==> config.mk <==
export PLATFORM = asap7
export DESIGN_NAME = wf_window_animator
export DESIGN_NICKNAME = d
export VERILOG_FILES = /design/src/rtl/wf_window_animator_pkg.sv /design/src/rtl/wf_window_animator_axis.sv /design/src/rtl/wf_window_animator.sv
export SDC_FILE = /design/constraint.sdc
export NUM_CORES = 1
export LEC_CHECK = 0
export ABC_AREA = 0
export BUFFER_PORTS_ARGS = -buffer_cell BUFx2_ASAP7_75t_R
export CORE_UTILIZATION = 63
export CORNER = TC
export DETAILED_ROUTE_END_ITERATION = 8
export GPL_TIMING_DRIVEN = 0
export PLACE_DENSITY = 0.91
export SLEW_MARGIN = 20
export SYNTH_ARGS = -nofsm -noshare
export SYNTH_HDL_FRONTEND = slang
export SYNTH_HIERARCHICAL = 1
export SYNTH_MINIMUM_KEEP_SIZE = 0
export SYNTH_SLANG_ARGS = --single-unit
==> constraint.sdc <==
# times in ps, capacitances in fF
create_clock -name clk -period 850 [get_ports clk]
set_input_delay 255 -clock clk [delete_from_list [all_inputs] [get_ports clk]]
set_output_delay 255 -clock clk [all_outputs]
set_load 1 [all_outputs]
==> src/rtl/wf_window_animator_pkg.sv <==
// ============================================================================
// Module : wf_window_animator_pkg
// Shared constants for the waveform window animator: default limits, axis
// indices and the animator state encoding.
// Rev    : 1.0
// ============================================================================
`default_nettype none

package wf_window_animator_pkg;

    localparam int DEF_SX = 138;
    localparam int DEF_EX = 838;
    localparam int DEF_SY = 62;
    localparam int DEF_EY = 482;

    localparam int AX_SX  = 0;
    localparam int AX_EX  = 1;
    localparam int AX_SY  = 2;
    localparam int AX_EY  = 3;
    localparam int NUM_AX = 4;

    typedef enum logic {
        S_IDLE   = 1'b0,
        S_MOVING = 1'b1
    } state_t;

endpackage

`default_nettype wire

==> src/rtl/wf_window_animator_axis.sv <==
// ============================================================================
// Module : wf_window_animator_axis
// One coordinate step: moves cur toward tgt by at most STEP, never overshooting.
// Rev    : 1.0
// ============================================================================
`default_nettype none

module wf_window_animator_axis #(
    parameter int W    = 10,
    parameter int STEP = 2
) (
    input  logic [W-1:0] i_cur,
    input  logic [W-1:0] i_tgt,
    output logic [W-1:0] o_nxt,
    output logic         o_arrive
);

    localparam logic [W-1:0] C_STEP = W'(STEP);

    always_comb begin
        o_nxt = i_cur;
        if (i_tgt > i_cur) begin
            o_nxt = ((i_tgt - i_cur) <= C_STEP) ? i_tgt : (i_cur + C_STEP);
        end else if (i_cur > i_tgt) begin
            o_nxt = ((i_cur - i_tgt) <= C_STEP) ? i_tgt : (i_cur - C_STEP);
        end
    end

    assign o_arrive = (o_nxt == i_tgt);

endmodule

`default_nettype wire

==> src/rtl/wf_window_animator.sv <==
// ============================================================================
// Module : wf_window_animator
// Animates the live display window toward requested limits, one bounded step
// per qualifying frame tick, with a single pending target slot.
// Rev    : 1.0
// ============================================================================
`default_nettype none

module wf_window_animator
    import wf_window_animator_pkg::*;
#(
    parameter int W               = 10,
    parameter int STEP            = 2,
    parameter int FRAMES_PER_STEP = 1
) (
    input  logic         clk,
    input  logic         rst_n,
    input  logic         i_frame_tick,
    input  logic         i_tgt_valid,
    output logic         o_tgt_ready,
    input  logic [W-1:0] i_tgt_sx,
    input  logic [W-1:0] i_tgt_ex,
    input  logic [W-1:0] i_tgt_sy,
    input  logic [W-1:0] i_tgt_ey,
    output logic [W-1:0] o_start_x,
    output logic [W-1:0] o_end_x,
    output logic [W-1:0] o_start_y,
    output logic [W-1:0] o_end_y,
    output logic         o_busy,
    output logic         o_done,
    output logic         o_cfg_err
);

    localparam int CW = $clog2(FRAMES_PER_STEP) + 1;
    localparam logic [CW-1:0] C_CNT_LAST = CW'(FRAMES_PER_STEP - 1);
    localparam logic [NUM_AX-1:0][W-1:0] C_DEF =
        {W'(DEF_EY), W'(DEF_SY), W'(DEF_EX), W'(DEF_SX)};

    state_t                    r_state, w_state_d;
    logic [NUM_AX-1:0][W-1:0]  r_lim, r_act, r_pend;
    logic [NUM_AX-1:0][W-1:0]  w_lim_d, w_act_d, w_pend_d, w_req, w_nxt;
    logic [NUM_AX-1:0]         w_arrive;
    logic                      r_pend_full, w_pend_full_d;
    logic [CW-1:0]             r_cnt, w_cnt_d;
    logic                      r_done, w_done_d, r_err, w_err_d;
    logic                      w_accept, w_well, w_load, w_update;

    assign w_req[AX_SX] = i_tgt_sx;
    assign w_req[AX_EX] = i_tgt_ex;
    assign w_req[AX_SY] = i_tgt_sy;
    assign w_req[AX_EY] = i_tgt_ey;

    generate
        for (genvar g = 0; g < NUM_AX; g++) begin : g_axis
            wf_window_animator_axis #(.W(W), .STEP(STEP)) u_axis (
                .i_cur    (r_lim[g]),
                .i_tgt    (r_act[g]),
                .o_nxt    (w_nxt[g]),
                .o_arrive (w_arrive[g])
            );
        end
    endgenerate

    assign w_accept = i_tgt_valid && !r_pend_full;
    assign w_well   = (i_tgt_sx < i_tgt_ex) && (i_tgt_sy < i_tgt_ey);
    assign w_load   = w_accept && w_well;
    assign w_update = (r_state == S_MOVING) && i_frame_tick && (r_cnt == C_CNT_LAST);

    always_comb begin
        w_state_d     = r_state;
        w_lim_d       = r_lim;
        w_act_d       = r_act;
        w_pend_d      = r_pend;
        w_pend_full_d = r_pend_full;
        w_cnt_d       = r_cnt;
        w_done_d      = 1'b0;
        w_err_d       = w_accept && !w_well;
        case (r_state)
            S_IDLE: begin
                if (w_load) begin
                    w_act_d = w_req;
                    if (w_req == r_lim) begin
                        w_done_d = 1'b1;
                    end else begin
                        w_state_d = S_MOVING;
                        w_cnt_d   = '0;
                    end
                end
            end
            default: begin
                if (i_frame_tick) begin
                    w_cnt_d = (r_cnt == C_CNT_LAST) ? '0 : (r_cnt + CW'(1));
                end
                if (w_load) begin
                    w_pend_d      = w_req;
                    w_pend_full_d = 1'b1;
                end
                if (w_update) begin
                    w_lim_d = w_nxt;
                    if (&w_arrive) begin
                        w_done_d = 1'b1;
                        // A request landing on the completing edge bypasses the slot.
                        if (r_pend_full) begin
                            w_act_d       = r_pend;
                            w_pend_full_d = 1'b0;
                        end else if (w_load) begin
                            w_act_d       = w_req;
                            w_pend_full_d = 1'b0;
                            if (w_req == w_nxt) begin
                                w_state_d = S_IDLE;
                            end
                        end else begin
                            w_state_d = S_IDLE;
                        end
                    end
                end
            end
        endcase
    end

    always_ff @(posedge clk or negedge rst_n) begin
        if (!rst_n) begin
            r_state     <= S_IDLE;
            r_lim       <= C_DEF;
            r_act       <= C_DEF;
            r_pend      <= '0;
            r_pend_full <= 1'b0;
            r_cnt       <= '0;
            r_done      <= 1'b0;
            r_err       <= 1'b0;
        end else begin
            r_state     <= w_state_d;
            r_lim       <= w_lim_d;
            r_act       <= w_act_d;
            r_pend      <= w_pend_d;
            r_pend_full <= w_pend_full_d;
            r_cnt       <= w_cnt_d;
            r_done      <= w_done_d;
            r_err       <= w_err_d;
        end
    end

    assign o_start_x   = r_lim[AX_SX];
    assign o_end_x     = r_lim[AX_EX];
    assign o_start_y   = r_lim[AX_SY];
    assign o_end_y     = r_lim[AX_EY];
    assign o_tgt_ready = !r_pend_full;
    assign o_busy      = (r_state == S_MOVING);
    assign o_done      = r_done;
    assign o_cfg_err   = r_err;

endmodule

`default_nettype wire

==> results of run 1 <==
cell families (layout without fill, tap and decap cells):
logic type	after synthesis	count (layout)	share of synthesized area
compound gates	576	576	0.3209
xor+xnor	158	158	0.1130
fa+ha+maj	19	19	0.01105
buf+inv	327	438	0.08892
flops	124	124	0.2083
other cells	1	124	0.0001939
simple gates	602	602	0.2576
routing by layer:
metal	wire, um	share of wire	track usage	vias up
M1	-	-	-	6774
M2	1731	0.30	0.3599	10302
M3	2837	0.50	0.3193	1971
M4	1010	0.18	0.04763	127
M5	105	0.018	0.02440	6
M6	1	0.00018	0	0
M7	0	0	0	-
worst min-delay path, cell delays in order, from the launching register on:
cell and delay (ps):
DFFASRHQNx1 53, INVx1 11, AO221x1 24
cells in the mapped netlist (all sizes together) (19+ instances only):
master,number
AO22,22
OR3,71
MAJ,19
AOI211,24
AND2,81
OAI21,25
BUF,103
OA21,56
XNOR2,81
INV,224
AO21,200
DFFASRHQN,124
NOR3,22
OR4,33
AND3,88
XOR2,77
OA211,32
AO31,24
NOR2,147
NAND2,102
AO221,93
AOI21,23
AND4,25
power groups by stage:
| stage | sequential, mW | combinational (mW) | clock [mW] |
|---|---|---|---|
| floorplan | 0.131 | 0.0206 | 0 |
| global placement | 0.132 | 0.0331 | 0 |
| detailed placement | 0.131 | 0.0349 | 0 |
| CTS | 0.128 | 0.0351 | 0.187 |
| global route | 0.128 | 0.0374 | 0.193 |
| finish | 0.128 | 0.0361 | 0.188 |
worst min path at each step:
| stage | cells past startpoint | slack (ps) | end |
|---|---|---|---|
| 2_1_floorplan | 2 | 71 | r_act[17]$_DFFE_PN0P_ |
| 3_3_place_gp | 2 | 73 | r_act[33]$_DFFE_PN0P_ |
| 3_5_place_dp | 2 | 73 | r_act[37]$_DFFE_PN1P_ |
| 4_1_cts | 2 | 73 | r_act[37]$_DFFE_PN1P_ |
| 5_1_grt | 2 | 76 | r_act[37]$_DFFE_PN1P_ |
| 6_report | 2 | 74 | r_act[33]$_DFFE_PN0P_ |
sequential cells by signal (all words and copies together), names as in the netlist:
register / count
o_start_x: 10
r_act: 40
o_end_y: 10
o_start_y: 10
o_done: 1
o_end_x: 10
r_pend_full: 1
r_pend: 40
o_busy: 1
o_cfg_err: 1
through the flow:
stage	instances	hold WS (ps)	util	cell area, um^2	worst slack (ps)
after floorplan	1930	70.85	-	231.0	218.2
after global placement	2146	73.03	0.6856	240.7	177.9
after detailed placement	2148	73.36	0.6882	241.6	168.1
after CTS	2179	73.02	0.7029	246.8	163.3
after global routing	2179	76.32	0.7029	246.8	138.0
final	2179	74.01	0.7029	246.8	147.8
area by class of cell:
type,instances,area (um^2)
buffer,103,10.15
clock buffer,27,4.870
clock inverter,4,0.3062
fill,1664,104.3
inverter,224,9.914
multi-input combinational,1355,158.5
sequential,124,47.01
tap,138,4.024
tie,124,5.424
timing repair buffer,80,6.605
==> impl_summary.log, run 1 <==
[metrics] Synth-to-Final Area Change: 9.390%
[metrics] total number of placement rows: 69
[metrics] io pins: 88
[metrics] routed length per placed instance: 2.609 um
[metrics] height of the die: about 21 um
[metrics] slowest stage delay, CP: about 71 ps
[metrics] data required time of the critical path: roughly 930 ps
[metrics] Setup Total Neg Slack: 0 ps
[metrics] clock skew after layout: about 6.6 ps
[metrics] Tmin final: approximately 700 ps
[metrics] RSZ-0062 raised after global routing: no
[metrics] Hold-fix buffers, CTS: 0
[metrics] cell count after synthesis: ~1800
[metrics] clock tree root driver cell: BUFx4
[metrics] cell leakage power: roughly 240 nW
[metrics] post-cts sizing count: 0
[metrics] arrival time at the worst endpoint: between 700 and 800 ps
[metrics] share of power burned in registers: 0.364
[metrics] worst setup path end: o_busy$_DFF_PN0_
[metrics] internal power of the cells: approximately 260 uW
[metrics] via count of the first global-routing pass: roughly 17000
[metrics] mean number of vias per cell: about 8.8
[metrics] run status: completed
[metrics] switching power total: around 90 uW
[metrics] count of buffering cells on the critical path with inverters included: 3
[metrics] fraction of layout cells with a size suffix above 1: 0.3077
[metrics] final number of hold-violating endpoints: 0
[metrics] share of flip-flops with an asynchronous set or reset: 1.000
[metrics] power share of the combinational group: 0.102
[metrics] HP Start: r_act[33]$_DFFE_PN0P_
[metrics] DR DRC count: 0
[metrics] number of nets in the finished design: 2073
[metrics] Clock power frac: 0.533
[metrics] Pwr Total: 352.2 uW
[metrics] leading register cell type out of synthesis: DFFASRHQNx1
[metrics] Cell Pwr Density: approximately 1400 nW/um^2
[metrics] DP Wirelength: around 4500 um
[metrics] Critical Path Stages: 18
[metrics] floorplan die area: between 400 and 500 um^2
[metrics] cells taking the most area after synthesis: DFFASRHQNx1, AO21x1, AO221x1
[metrics] share of the clock period used by the worst path: 0.8261
[metrics] maximum vdd ir drop: 1.316 mV
[metrics] antenna diode count: 0
[metrics] class of the tightest hold or removal check: flip-flop to flip-flop
[metrics] routed via count: between 15000 and 20000
[metrics] top fanout value on the critical path: 8
[metrics] Clk pin slew, worst setup/hold paths: approximately 15 ps
[metrics] global-route total usage across every layer: 0.1545
[metrics] reg-to-reg startpoint: o_start_x[8]$_DFFE_PN0P_
[metrics] total clock sinks: between 100 and 150
[metrics] area share of the leading cell type in the synthesized netlist: 0.2083
[metrics] distinct cell type count after synthesis: 50
[metrics] final RePlAce weighted congestion: ~0.63
[metrics] Initial DRT Pass Iterations: 5
[metrics] maximum clock path buffer count: 2
[metrics] pin count of the biggest net entering global routing: between 40 and 50
[metrics] r2r setup slk: around 150 ps
[metrics] worst-skew pair later-pin latency: about 90 ps
[metrics] synthesized area per cell: 0.1249 um^2
[metrics] number of input and output port buffers inserted: just under 80
[metrics] CTS tree: done
[metrics] startpoint class of the critical path: flip-flop
[metrics] CTS HTree Levels: 4
[metrics] origin of the worst setup path: o_start_x[8]$_DFFE_PN0P_
[metrics] horizontal extent of the die: 20.92 um
[metrics] register bit total from synthesis: 124
[metrics] Inserted Clock Buffers: 17
[metrics] Final setup viols: 0
[metrics] starting density of the core: 0.6426
[metrics] number of warnings issued by yosys: 36
[metrics] final max-slew violation count: 0
[metrics] cell family with the largest share of critical-path delay: simple AND/OR/NAND/NOR gates
[metrics] Synth area leader: DFFASRHQNx1
[metrics] final wirelength: 5686 um
[metrics] FF-to-FF path depth: 18
[metrics] post-detailed-route count of antenna-violating nets: 0
[metrics] slowest stage cell on the critical path: DFFASRHQNx1
[metrics] end of the worst register-to-register path: o_busy$_DFF_PN0_
[metrics] most frequent standard cell in the layout excluding fill and tap cells: INVx1
[metrics] worst-case headroom to the max-slew limit: 0.6701
[metrics] fraction of power spent switching nets: 0.2630
[metrics] crit end category: flip-flop
[metrics] total overflow reported by the global router: 0
[metrics] leading cell types in the layout, fill and taps excluded: INVx1, AO21x1, NOR2x1
[metrics] Std-Cell Core Area: 351.1 um^2
[metrics] crit path kind: flip-flop to flip-flop
[metrics] Achievable Freq: 1424 MHz
[metrics] number of post-CTS setup repair buffers: 0
[metrics] first-iteration detailed-routing DRC count: 690
[metrics] transition time at the pin with the least slew margin: 105.6 ps
[metrics] number of maximum-capacitance constraint violations: 0
[metrics] worst-path cell chain: INVx1, BUFx2, XNOR2x2, AND2x2, AND3x1, AND3x1, INVx1, NAND2x1, AOI221x1, AO221x1, AO21x1, XOR2x2, OR4x1, OR5x1, OR4x1, OA21x2, OA21x2, AO21x1
[metrics] first-pass GRT wire length: 8748 um
[metrics] Synth Cell Area: between 200 and 250 um^2
[metrics] portion of the post-synthesis area used by sequential elements: 0.2083
No activity file was read; power rests on OpenSTA's default activity.
==> run 2: changes to the inputs <==
ABC_AREA = 1   (was 0)
CORE_UTILIZATION = 64   (was 63)
clock period = 710 ps   (was 850 ps; I/O delays follow)
==> run 2 against run 1 <==
Net effect: hold slack worse by 18 ps; critical path depth increased by 8; critical endpoint is now r_act[28]$_DFFE_PN0P_; via count grew 26%; critical path type unchanged; synthesized cell count grew 45%.
==> impl_summary.log, run 2 <==
[metrics] run status: completed
[metrics] library cell with the highest instance count after synthesis: NAND2x1
[metrics] leading cell types in the layout, fill and taps excluded: NAND2x1, OAI21x1, INVx1
[metrics] final RePlAce weighted congestion: 0.6605 (+5.5%)
[metrics] distinct cell type count after synthesis: 37 (-26%)
[metrics] Synth Cell Area: 297.7 um^2 (+32%)
[metrics] reg-to-reg startpoint: o_end_y[1]$_DFFE_PN1P_
[metrics] Initial DRT Pass Iterations: 4 (-1)
[metrics] mean number of vias per cell: 7.910 (-10%)
[metrics] area share of the leading cell type in the synthesized netlist: 0.1579 (-0.05044)
[metrics] number of nets in the finished design: 2933 (+41%)
[metrics] cells taking the most area after synthesis: DFFASRHQNx1, OAI21x1, NAND2x1
[metrics] worst-skew pair later-pin latency: 83 ps (-5 ps)
[metrics] number of warnings issued by yosys: 36 (unchanged)
[metrics] register bit total from synthesis: 124 (unchanged)
[metrics] transition time at the pin with the least slew margin: 110.2 ps (+4.618 ps)
[metrics] crit end category: flip-flop
[metrics] Final setup viols: 0 (unchanged)
[metrics] Tmin final: 695.7 ps (-6.505 ps)
[metrics] total clock sinks: 124 (unchanged)
[metrics] pin count of the biggest net entering global routing: 53 (+20%)
[metrics] worst setup path end: r_act[28]$_DFFE_PN0P_
[metrics] slowest stage cell on the critical path: DFFASRHQNx1
[metrics] clock skew after layout: 8.717 ps (+2.071 ps)
[metrics] crit path kind: flip-flop to flip-flop
[metrics] slowest stage delay, CP: 64 ps (-7 ps)
[metrics] final number of hold-violating endpoints: 0 (unchanged)
[metrics] r2r setup slk: 14 ps (-133 ps)
[metrics] height of the die: 23.57 um (+13%)
[metrics] cell family with the largest share of critical-path delay: simple AND/OR/NAND/NOR gates
[metrics] number of maximum-capacitance constraint violations: 0 (unchanged)
[metrics] count of filler cells inserted in the layout: 2051 (+23%)
[metrics] FF/Latch Area: 47.01 um^2 (unchanged)
[metrics] share of the clock period used by the worst path: 0.9799 (+0.1537)
[metrics] via count of the first global-routing pass: 21905 (+30%)
[metrics] most frequent standard cell in the layout excluding fill and tap cells: NAND2x1
[metrics] worst-case headroom to the max-slew limit: 0.6557 (-0.01443)
[metrics] startpoint class of the critical path: flip-flop
[metrics] RSZ-0062 raised after global routing: no
[metrics] Post-Layout Cell Count: 3060 (+40%)
[metrics] antenna diode count: 0 (unchanged)
[metrics] cell count after synthesis: 2629 (+45%)
[metrics] Clk pin slew, worst setup/hold paths: 12 ps (-2 ps)
[metrics] fraction of layout cells with a size suffix above 1: 0.2474 (-0.06028)
[metrics] first-iteration detailed-routing DRC count: 386 (-44%)
[metrics] global-route total usage across every layer: 0.1566 (+0.002169)
[metrics] leading cell types by count after synthesis: NAND2x1, OAI21x1, INVx1
[metrics] leading register cell type out of synthesis: DFFASRHQNx1
[metrics] Critical Path Stages: 26 (+8)
[metrics] origin of the worst setup path: o_end_y[1]$_DFFE_PN1P_
[metrics] post-detailed-route count of antenna-violating nets: 0 (unchanged)
[metrics] Synth area leader: DFFASRHQNx1
[metrics] clock tree root driver cell: BUFx8
[metrics] total number of placement rows: 79 (+14%)
[metrics] routed via count: 24205 (+26%)
[metrics] final max-slew violation count: 0 (unchanged)
[metrics] data required time of the critical path: 767 ps (-160 ps)
[metrics] portion of the post-synthesis area used by sequential elements: 0.1579 (-0.05044)
[metrics] cell mode on critical path: NAND2x1
[metrics] first-pass GRT wire length: 11340 um (+30%)
[metrics] DP Wirelength: 6039 um (+35%)
[metrics] Synth-to-Final Area Change: 9.526%
[metrics] final wirelength: 7437 um (+31%)
[metrics] synthesized area per cell: 0.1132 um^2 (-9.3%)
[metrics] placed instance count: 2983 (+39%)
[metrics] horizontal extent of the die: 23.57 um (+13%)
[metrics] number of input and output port buffers inserted: 71 (-9.0%)
[metrics] floorplan die area: 555.4 um^2 (+27%)
[metrics] routed length per placed instance: 2.430 um (-6.9%)
[metrics] share of flip-flops with an asynchronous set or reset: 1.000 (unchanged)
[metrics] Hold-fix buffers, CTS: 0 (unchanged)
[metrics] arrival time at the worst endpoint: 753 ps (-27 ps)
[metrics] biggest registers after layout: r_act (40), r_pend (40)
[metrics] Inserted Clock Buffers: 17 (unchanged)
[metrics] end of the worst register-to-register path: r_act[28]$_DFFE_PN0P_
[metrics] class of the tightest hold or removal check: flip-flop to flip-flop
[metrics] DR DRC count: 0 (unchanged)
[metrics] Std-Cell Core Area: 458.4 um^2 (+31%)
[metrics] starting density of the core: 0.6494 (+0.006774)
[metrics] io pins: 88 (unchanged)
[metrics] CTS HTree Levels: 4 (unchanged)
[metrics] maximum clock path buffer count: 2 (unchanged)
[metrics] Multi-input gate area: 221.4 um^2 (+40%)
[metrics] FF-to-FF path depth: 26 (+8)
[metrics] CTS tree: done
[metrics] count of buffering cells on the critical path with inverters included: 5 (+2)
[metrics] Achievable Freq: 1437 MHz (+0.93%)
[metrics] top fanout value on the critical path: 10 (+2)
[metrics] total overflow reported by the global router: 0 (unchanged)
==> run 2: cell types whose count changed in the layout (fill, tap and decap cells not counted), moves of 34 or more <==
cell	before	now
AO21x1	200	85
AO221x1	89	0
AOI21x1	23	175
BUFx3	29	84
INVx1	217	284
INVx2	6	77
NAND2x1	98	437
NAND3x1	13	54
NOR2x1	147	270
NOR2x2	0	34
OAI21x1	25	393
XOR2x2	75	161
==> run 2: cell type report <==
class / count / share of cell area
repair buffers: 118 / 0.03184
clock inverters: 12 / 0.003220
multi-input cells: 2001 / 0.6791
flip-flops and latches: 124 / 0.1442
clock buffers: 20 / 0.01807
plain buffers: 134 / 0.03913
well taps: 158 / 0.01413
tie cells: 124 / 0.01664
inverters: 369 / 0.05366
==> run 2: worst min path at each step <==
stage	startpoint	end	slack, ps	cells past startpoint
finish	r_pend[25]$_DFFE_PN0P_	r_pend[25]$_DFFE_PN0P_	56	1
detailed placement	r_pend[27]$_DFFE_PN0P_	r_pend[27]$_DFFE_PN0P_	57	1
floorplan	r_pend[0]$_DFFE_PN0P_	r_pend[0]$_DFFE_PN0P_	55	1
global placement	r_pend[8]$_DFFE_PN0P_	r_pend[8]$_DFFE_PN0P_	56	1
global route	r_pend[21]$_DFFE_PN0P_	r_pend[21]$_DFFE_PN0P_	58	1
CTS	r_pend[27]$_DFFE_PN0P_	r_pend[27]$_DFFE_PN0P_	56	1
==> run 2: per-layer routing <==
| layer | GRT usage | up-vias | wire, um |
|---|---|---|---|
| M2 | 0.3593 | 13040 | 2270 |
| M6 | 0 | 2 | 8 |
| M5 | 0.02644 | 11 | 162 |
| M3 | 0.3281 | 2173 | 3756 |
| M4 | 0.04624 | 169 | 1236 |
| M7 | 0.0006024 | - | 3 |
| M1 | - | 8810 | - |
==> run 2: cell families after synthesis <==
family / after synthesis / share of synthesized area
AOI/OAI and AO/OA: 722 / 0.2774
xor gates and xnor gates: 214 / 0.1159
adders and majority gates: 6 / 0.002645
buffers and inverters: 503 / 0.09845
DFF: 124 / 0.1579
other: 1 / 0.0001469
and+or+nand+nor: 1059 / 0.3476
==> run 2: what timing repair did <==
action	CTS	global route
resized for setup	9	46
pin swaps	3	16
endpoints found under the setup margin	40	40
setup buffers	8	37
==> run 2: per-stage QoR <==
step / setup WS, ps / util / TNS, ps / hold slack (ps) / cell area, um^2
finish: 14.29 / 0.7112 / 0 / 56.43 / 326.0
global route: 3.021 / 0.7112 / 0 / 57.96 / 326.0
CTS: 0.1188 / 0.7021 / 0 / 56.50 / 321.8
detailed placement: -11.45 / 0.6844 / -254.6 / 56.79 / 313.8
global placement: -2.509 / 0.6824 / -9.389 / 55.96 / 312.8
floorplan: 71.58 / - / 0 / 54.59 / 303.1
Power of run 2 is not shown: default switching activity piles up to over one toggle a cycle in this logic, so the estimate is an artifact.
==> run 3: changes to the inputs <==
CORE_ASPECT_RATIO = 1.1   (was default)
==> run 3 against run 2 <==
Net effect: first-iteration DRC count is 3.9% higher; global-route usage is 0.12 points higher; sequential cell count stayed put; core utilization is 0.87 points higher; design area is 1.5% higher; maximum frequency is 1.0% lower; clock-buffer cell count is 9 higher.
==> impl_summary.log, run 3 (synthesis results as in run 2) <==
[metrics] run status: completed
[metrics] number of nets in the finished design: 2969 (+1.2%)
[metrics] worst-case headroom to the max-slew limit: 0.6464 (-0.009338)
[metrics] Clk pin slew, worst setup/hold paths: 12 ps (about the same)
[metrics] Std-Cell Core Area: 459.9 um^2 (+0.31%)
[metrics] final max-slew violation count: 0 (unchanged)
[metrics] startpoint class of the critical path: flip-flop
[metrics] DP Wirelength: 5980 um (-0.98%)
[metrics] first-pass GRT wire length: 11370 um (+0.30%)
[metrics] data required time of the critical path: 767 ps (about the same)
[metrics] placed instance count: 2991 (+0.27%)
[metrics] transition time at the pin with the least slew margin: 113.2 ps (+2.988 ps)
[metrics] arrival time at the worst endpoint: 760 ps (+7 ps)
[metrics] starting density of the core: 0.6473 (-0.002018)
[metrics] mean number of vias per cell: 7.883 (-0.34%)
[metrics] biggest registers after layout: r_act (40), r_pend (40)
[metrics] floorplan die area: 555.5 um^2 (about the same)
[metrics] number of input and output port buffers inserted: 71 (unchanged)
[metrics] height of the die: 24.62 um (+4.5%)
[metrics] Final setup viols: 0 (unchanged)
[metrics] maximum clock path buffer count: 2 (unchanged)
[metrics] first-iteration detailed-routing DRC count: 401 (+3.9%)
[metrics] final number of hold-violating endpoints: 0 (unchanged)
[metrics] Initial DRT Pass Iterations: 4 (unchanged)
[metrics] Tmin final: 702.8 ps (+7.061 ps)
[metrics] CTS HTree Levels: 4 (unchanged)
[metrics] core utilization of the finished layout: 0.7199 (+0.008729)
[metrics] final RePlAce weighted congestion: 0.6586 (-0.29%)
[metrics] Achievable Freq: 1423 MHz (-1.0%)
[metrics] pin count of the biggest net entering global routing: 46 (-13%)
[metrics] total clock sinks: 124 (unchanged)
[metrics] final wirelength: 7586 um (+2.0%)
[metrics] clock skew after layout: 11.03 ps (+2.309 ps)
[metrics] antenna diode count: 0 (unchanged)
[metrics] most frequent standard cell in the layout excluding fill and tap cells: NAND2x1
[metrics] number of maximum-capacitance constraint violations: 0 (unchanged)
[metrics] routed via count: 24462 (+1.1%)
[metrics] Post-Layout Cell Count: 3103 (+1.4%)
[metrics] total number of placement rows: 83 (+5.1%)
[metrics] top fanout value on the critical path: 10 (unchanged)
[metrics] leading cell types in the layout, fill and taps excluded: NAND2x1, OAI21x1, INVx1
[metrics] CTS tree: done
[metrics] routed length per placed instance: 2.445 um (+0.59%)
[metrics] Inserted Clock Buffers: 17 (unchanged)
[metrics] global-route total usage across every layer: 0.1578 (+0.001227)
[metrics] total overflow reported by the global router: 0 (unchanged)
[metrics] post-detailed-route count of antenna-violating nets: 0 (unchanged)
[metrics] crit path kind: flip-flop to flip-flop
[metrics] Setup Total Neg Slack: 0 ps (unchanged)
[metrics] Synth-to-Final Area Change: 11.22%
[metrics] via count of the first global-routing pass: 21876 (-0.13%)
[metrics] io pins: 88 (unchanged)
[metrics] horizontal extent of the die: 22.56 um (-4.3%)
[metrics] crit end category: flip-flop
[metrics] share of the clock period used by the worst path: 0.9898 (+0.009945)
[metrics] DR DRC count: 0 (unchanged)
[metrics] class of the tightest hold or removal check: flip-flop to flip-flop
[metrics] fraction of layout cells with a size suffix above 1: 0.2612 (+0.01374)
[metrics] clock tree root driver cell: BUFx8
[metrics] worst-skew pair later-pin latency: 84 ps (about the same)
run 3: changes by cell type in the layout (fill, tap and decap cells not counted), sizes merged:
cell  change
BUF      +45
INV      -10
run 3: layer usage:
layer | vias up | wire length, um | track usage
M3 | 2253 | 3918 | 0.3336
M6 | 0 | 1 | 0
M7 | - | 0 | 0
M2 | 13117 | 2243 | 0.3534
M5 | 4 | 206 | 0.03185
M1 | 8878 | - | -
M4 | 210 | 1215 | 0.04690
run 3: worst paths after layout:
check                                               from                     end  slack [ps]  depth (start not counted)
worst max-delay path            o_start_y[8]$_DFFE_PN0P_   r_act[39]$_DFFE_PN0P_           7                         27
worst min-delay path              r_pend[25]$_DFFE_PN0P_  r_pend[25]$_DFFE_PN0P_          56                          1
worst max register to register  o_start_y[8]$_DFFE_PN0P_   r_act[39]$_DFFE_PN0P_           7                         27
worst min register to register    r_pend[25]$_DFFE_PN0P_  r_pend[25]$_DFFE_PN0P_          56                          1
max in group asynchronous                          rst_n   r_act[37]$_DFFE_PN1P_         395                          3
min in group asynchronous                          rst_n    r_act[0]$_DFFE_PN0P_         146                          1
run 3: area by class of cell:
| cell class | count | area (um^2) |
|---|---|---|
| Multi-Input combinational cell | 2001 | 222.0 |
| Tie cell | 124 | 5.424 |
| Inverter | 369 | 17.60 |
| Timing Repair Buffer | 154 | 13.81 |
| Sequential cell | 124 | 47.01 |
| Clock buffer | 29 | 7.275 |
| Clock inverter | 2 | 0.1604 |
| Buffer | 134 | 12.95 |
| Tap cell | 166 | 4.841 |
| Fill cell | 1959 | 128.8 |
run 3: worst max-delay path, cell delays in order, from the launching register on:
cell and delay [ps]:
DFFASRHQNx1 70, INVx3 26, INVx2 21, NOR2x1 23
INVx2 23, NAND2x2 25, NOR2x1 17, AND2x2 32
AND2x4 32, INVx1 16, AND2x2 26, BUFx3 35
NAND2x1 17, OAI21x1 15, NOR2x1 20, OAI21x1 18
NAND2x1 15, NOR2x1 16, NAND3x1 16, NOR2x2 14
AND4x1 34, AND2x2 30, NOR2x2 19, AOI21x1 22
BUFx3 27, BUFx6f 26, NAND2x1 15, NAND2x1 13
run 3: through the flow:
stage / cell area [um^2] / worst slack, ps / hold WS, ps
floorplan: 303.1 / 71.58 / 54.59
global placement: 313.1 / -6.430 / 55.94
detailed placement: 314.0 / -15.99 / 56.56
CTS: 323.1 / 1.022 / 56.44
global route: 331.1 / -1.158 / 57.69
finish: 331.1 / 7.230 / 56.38
run 3: repair_timing:
item / CTS / global route
endpoints found under the setup margin: 40 / 40
pin swaps: 4 / 26
gates cloned: 0 / 1
hold buffers: 0 / 0
setup buffers: 13 / 67
resized for setup: 10 / 67
Power of run 3 is left out for the same reason.
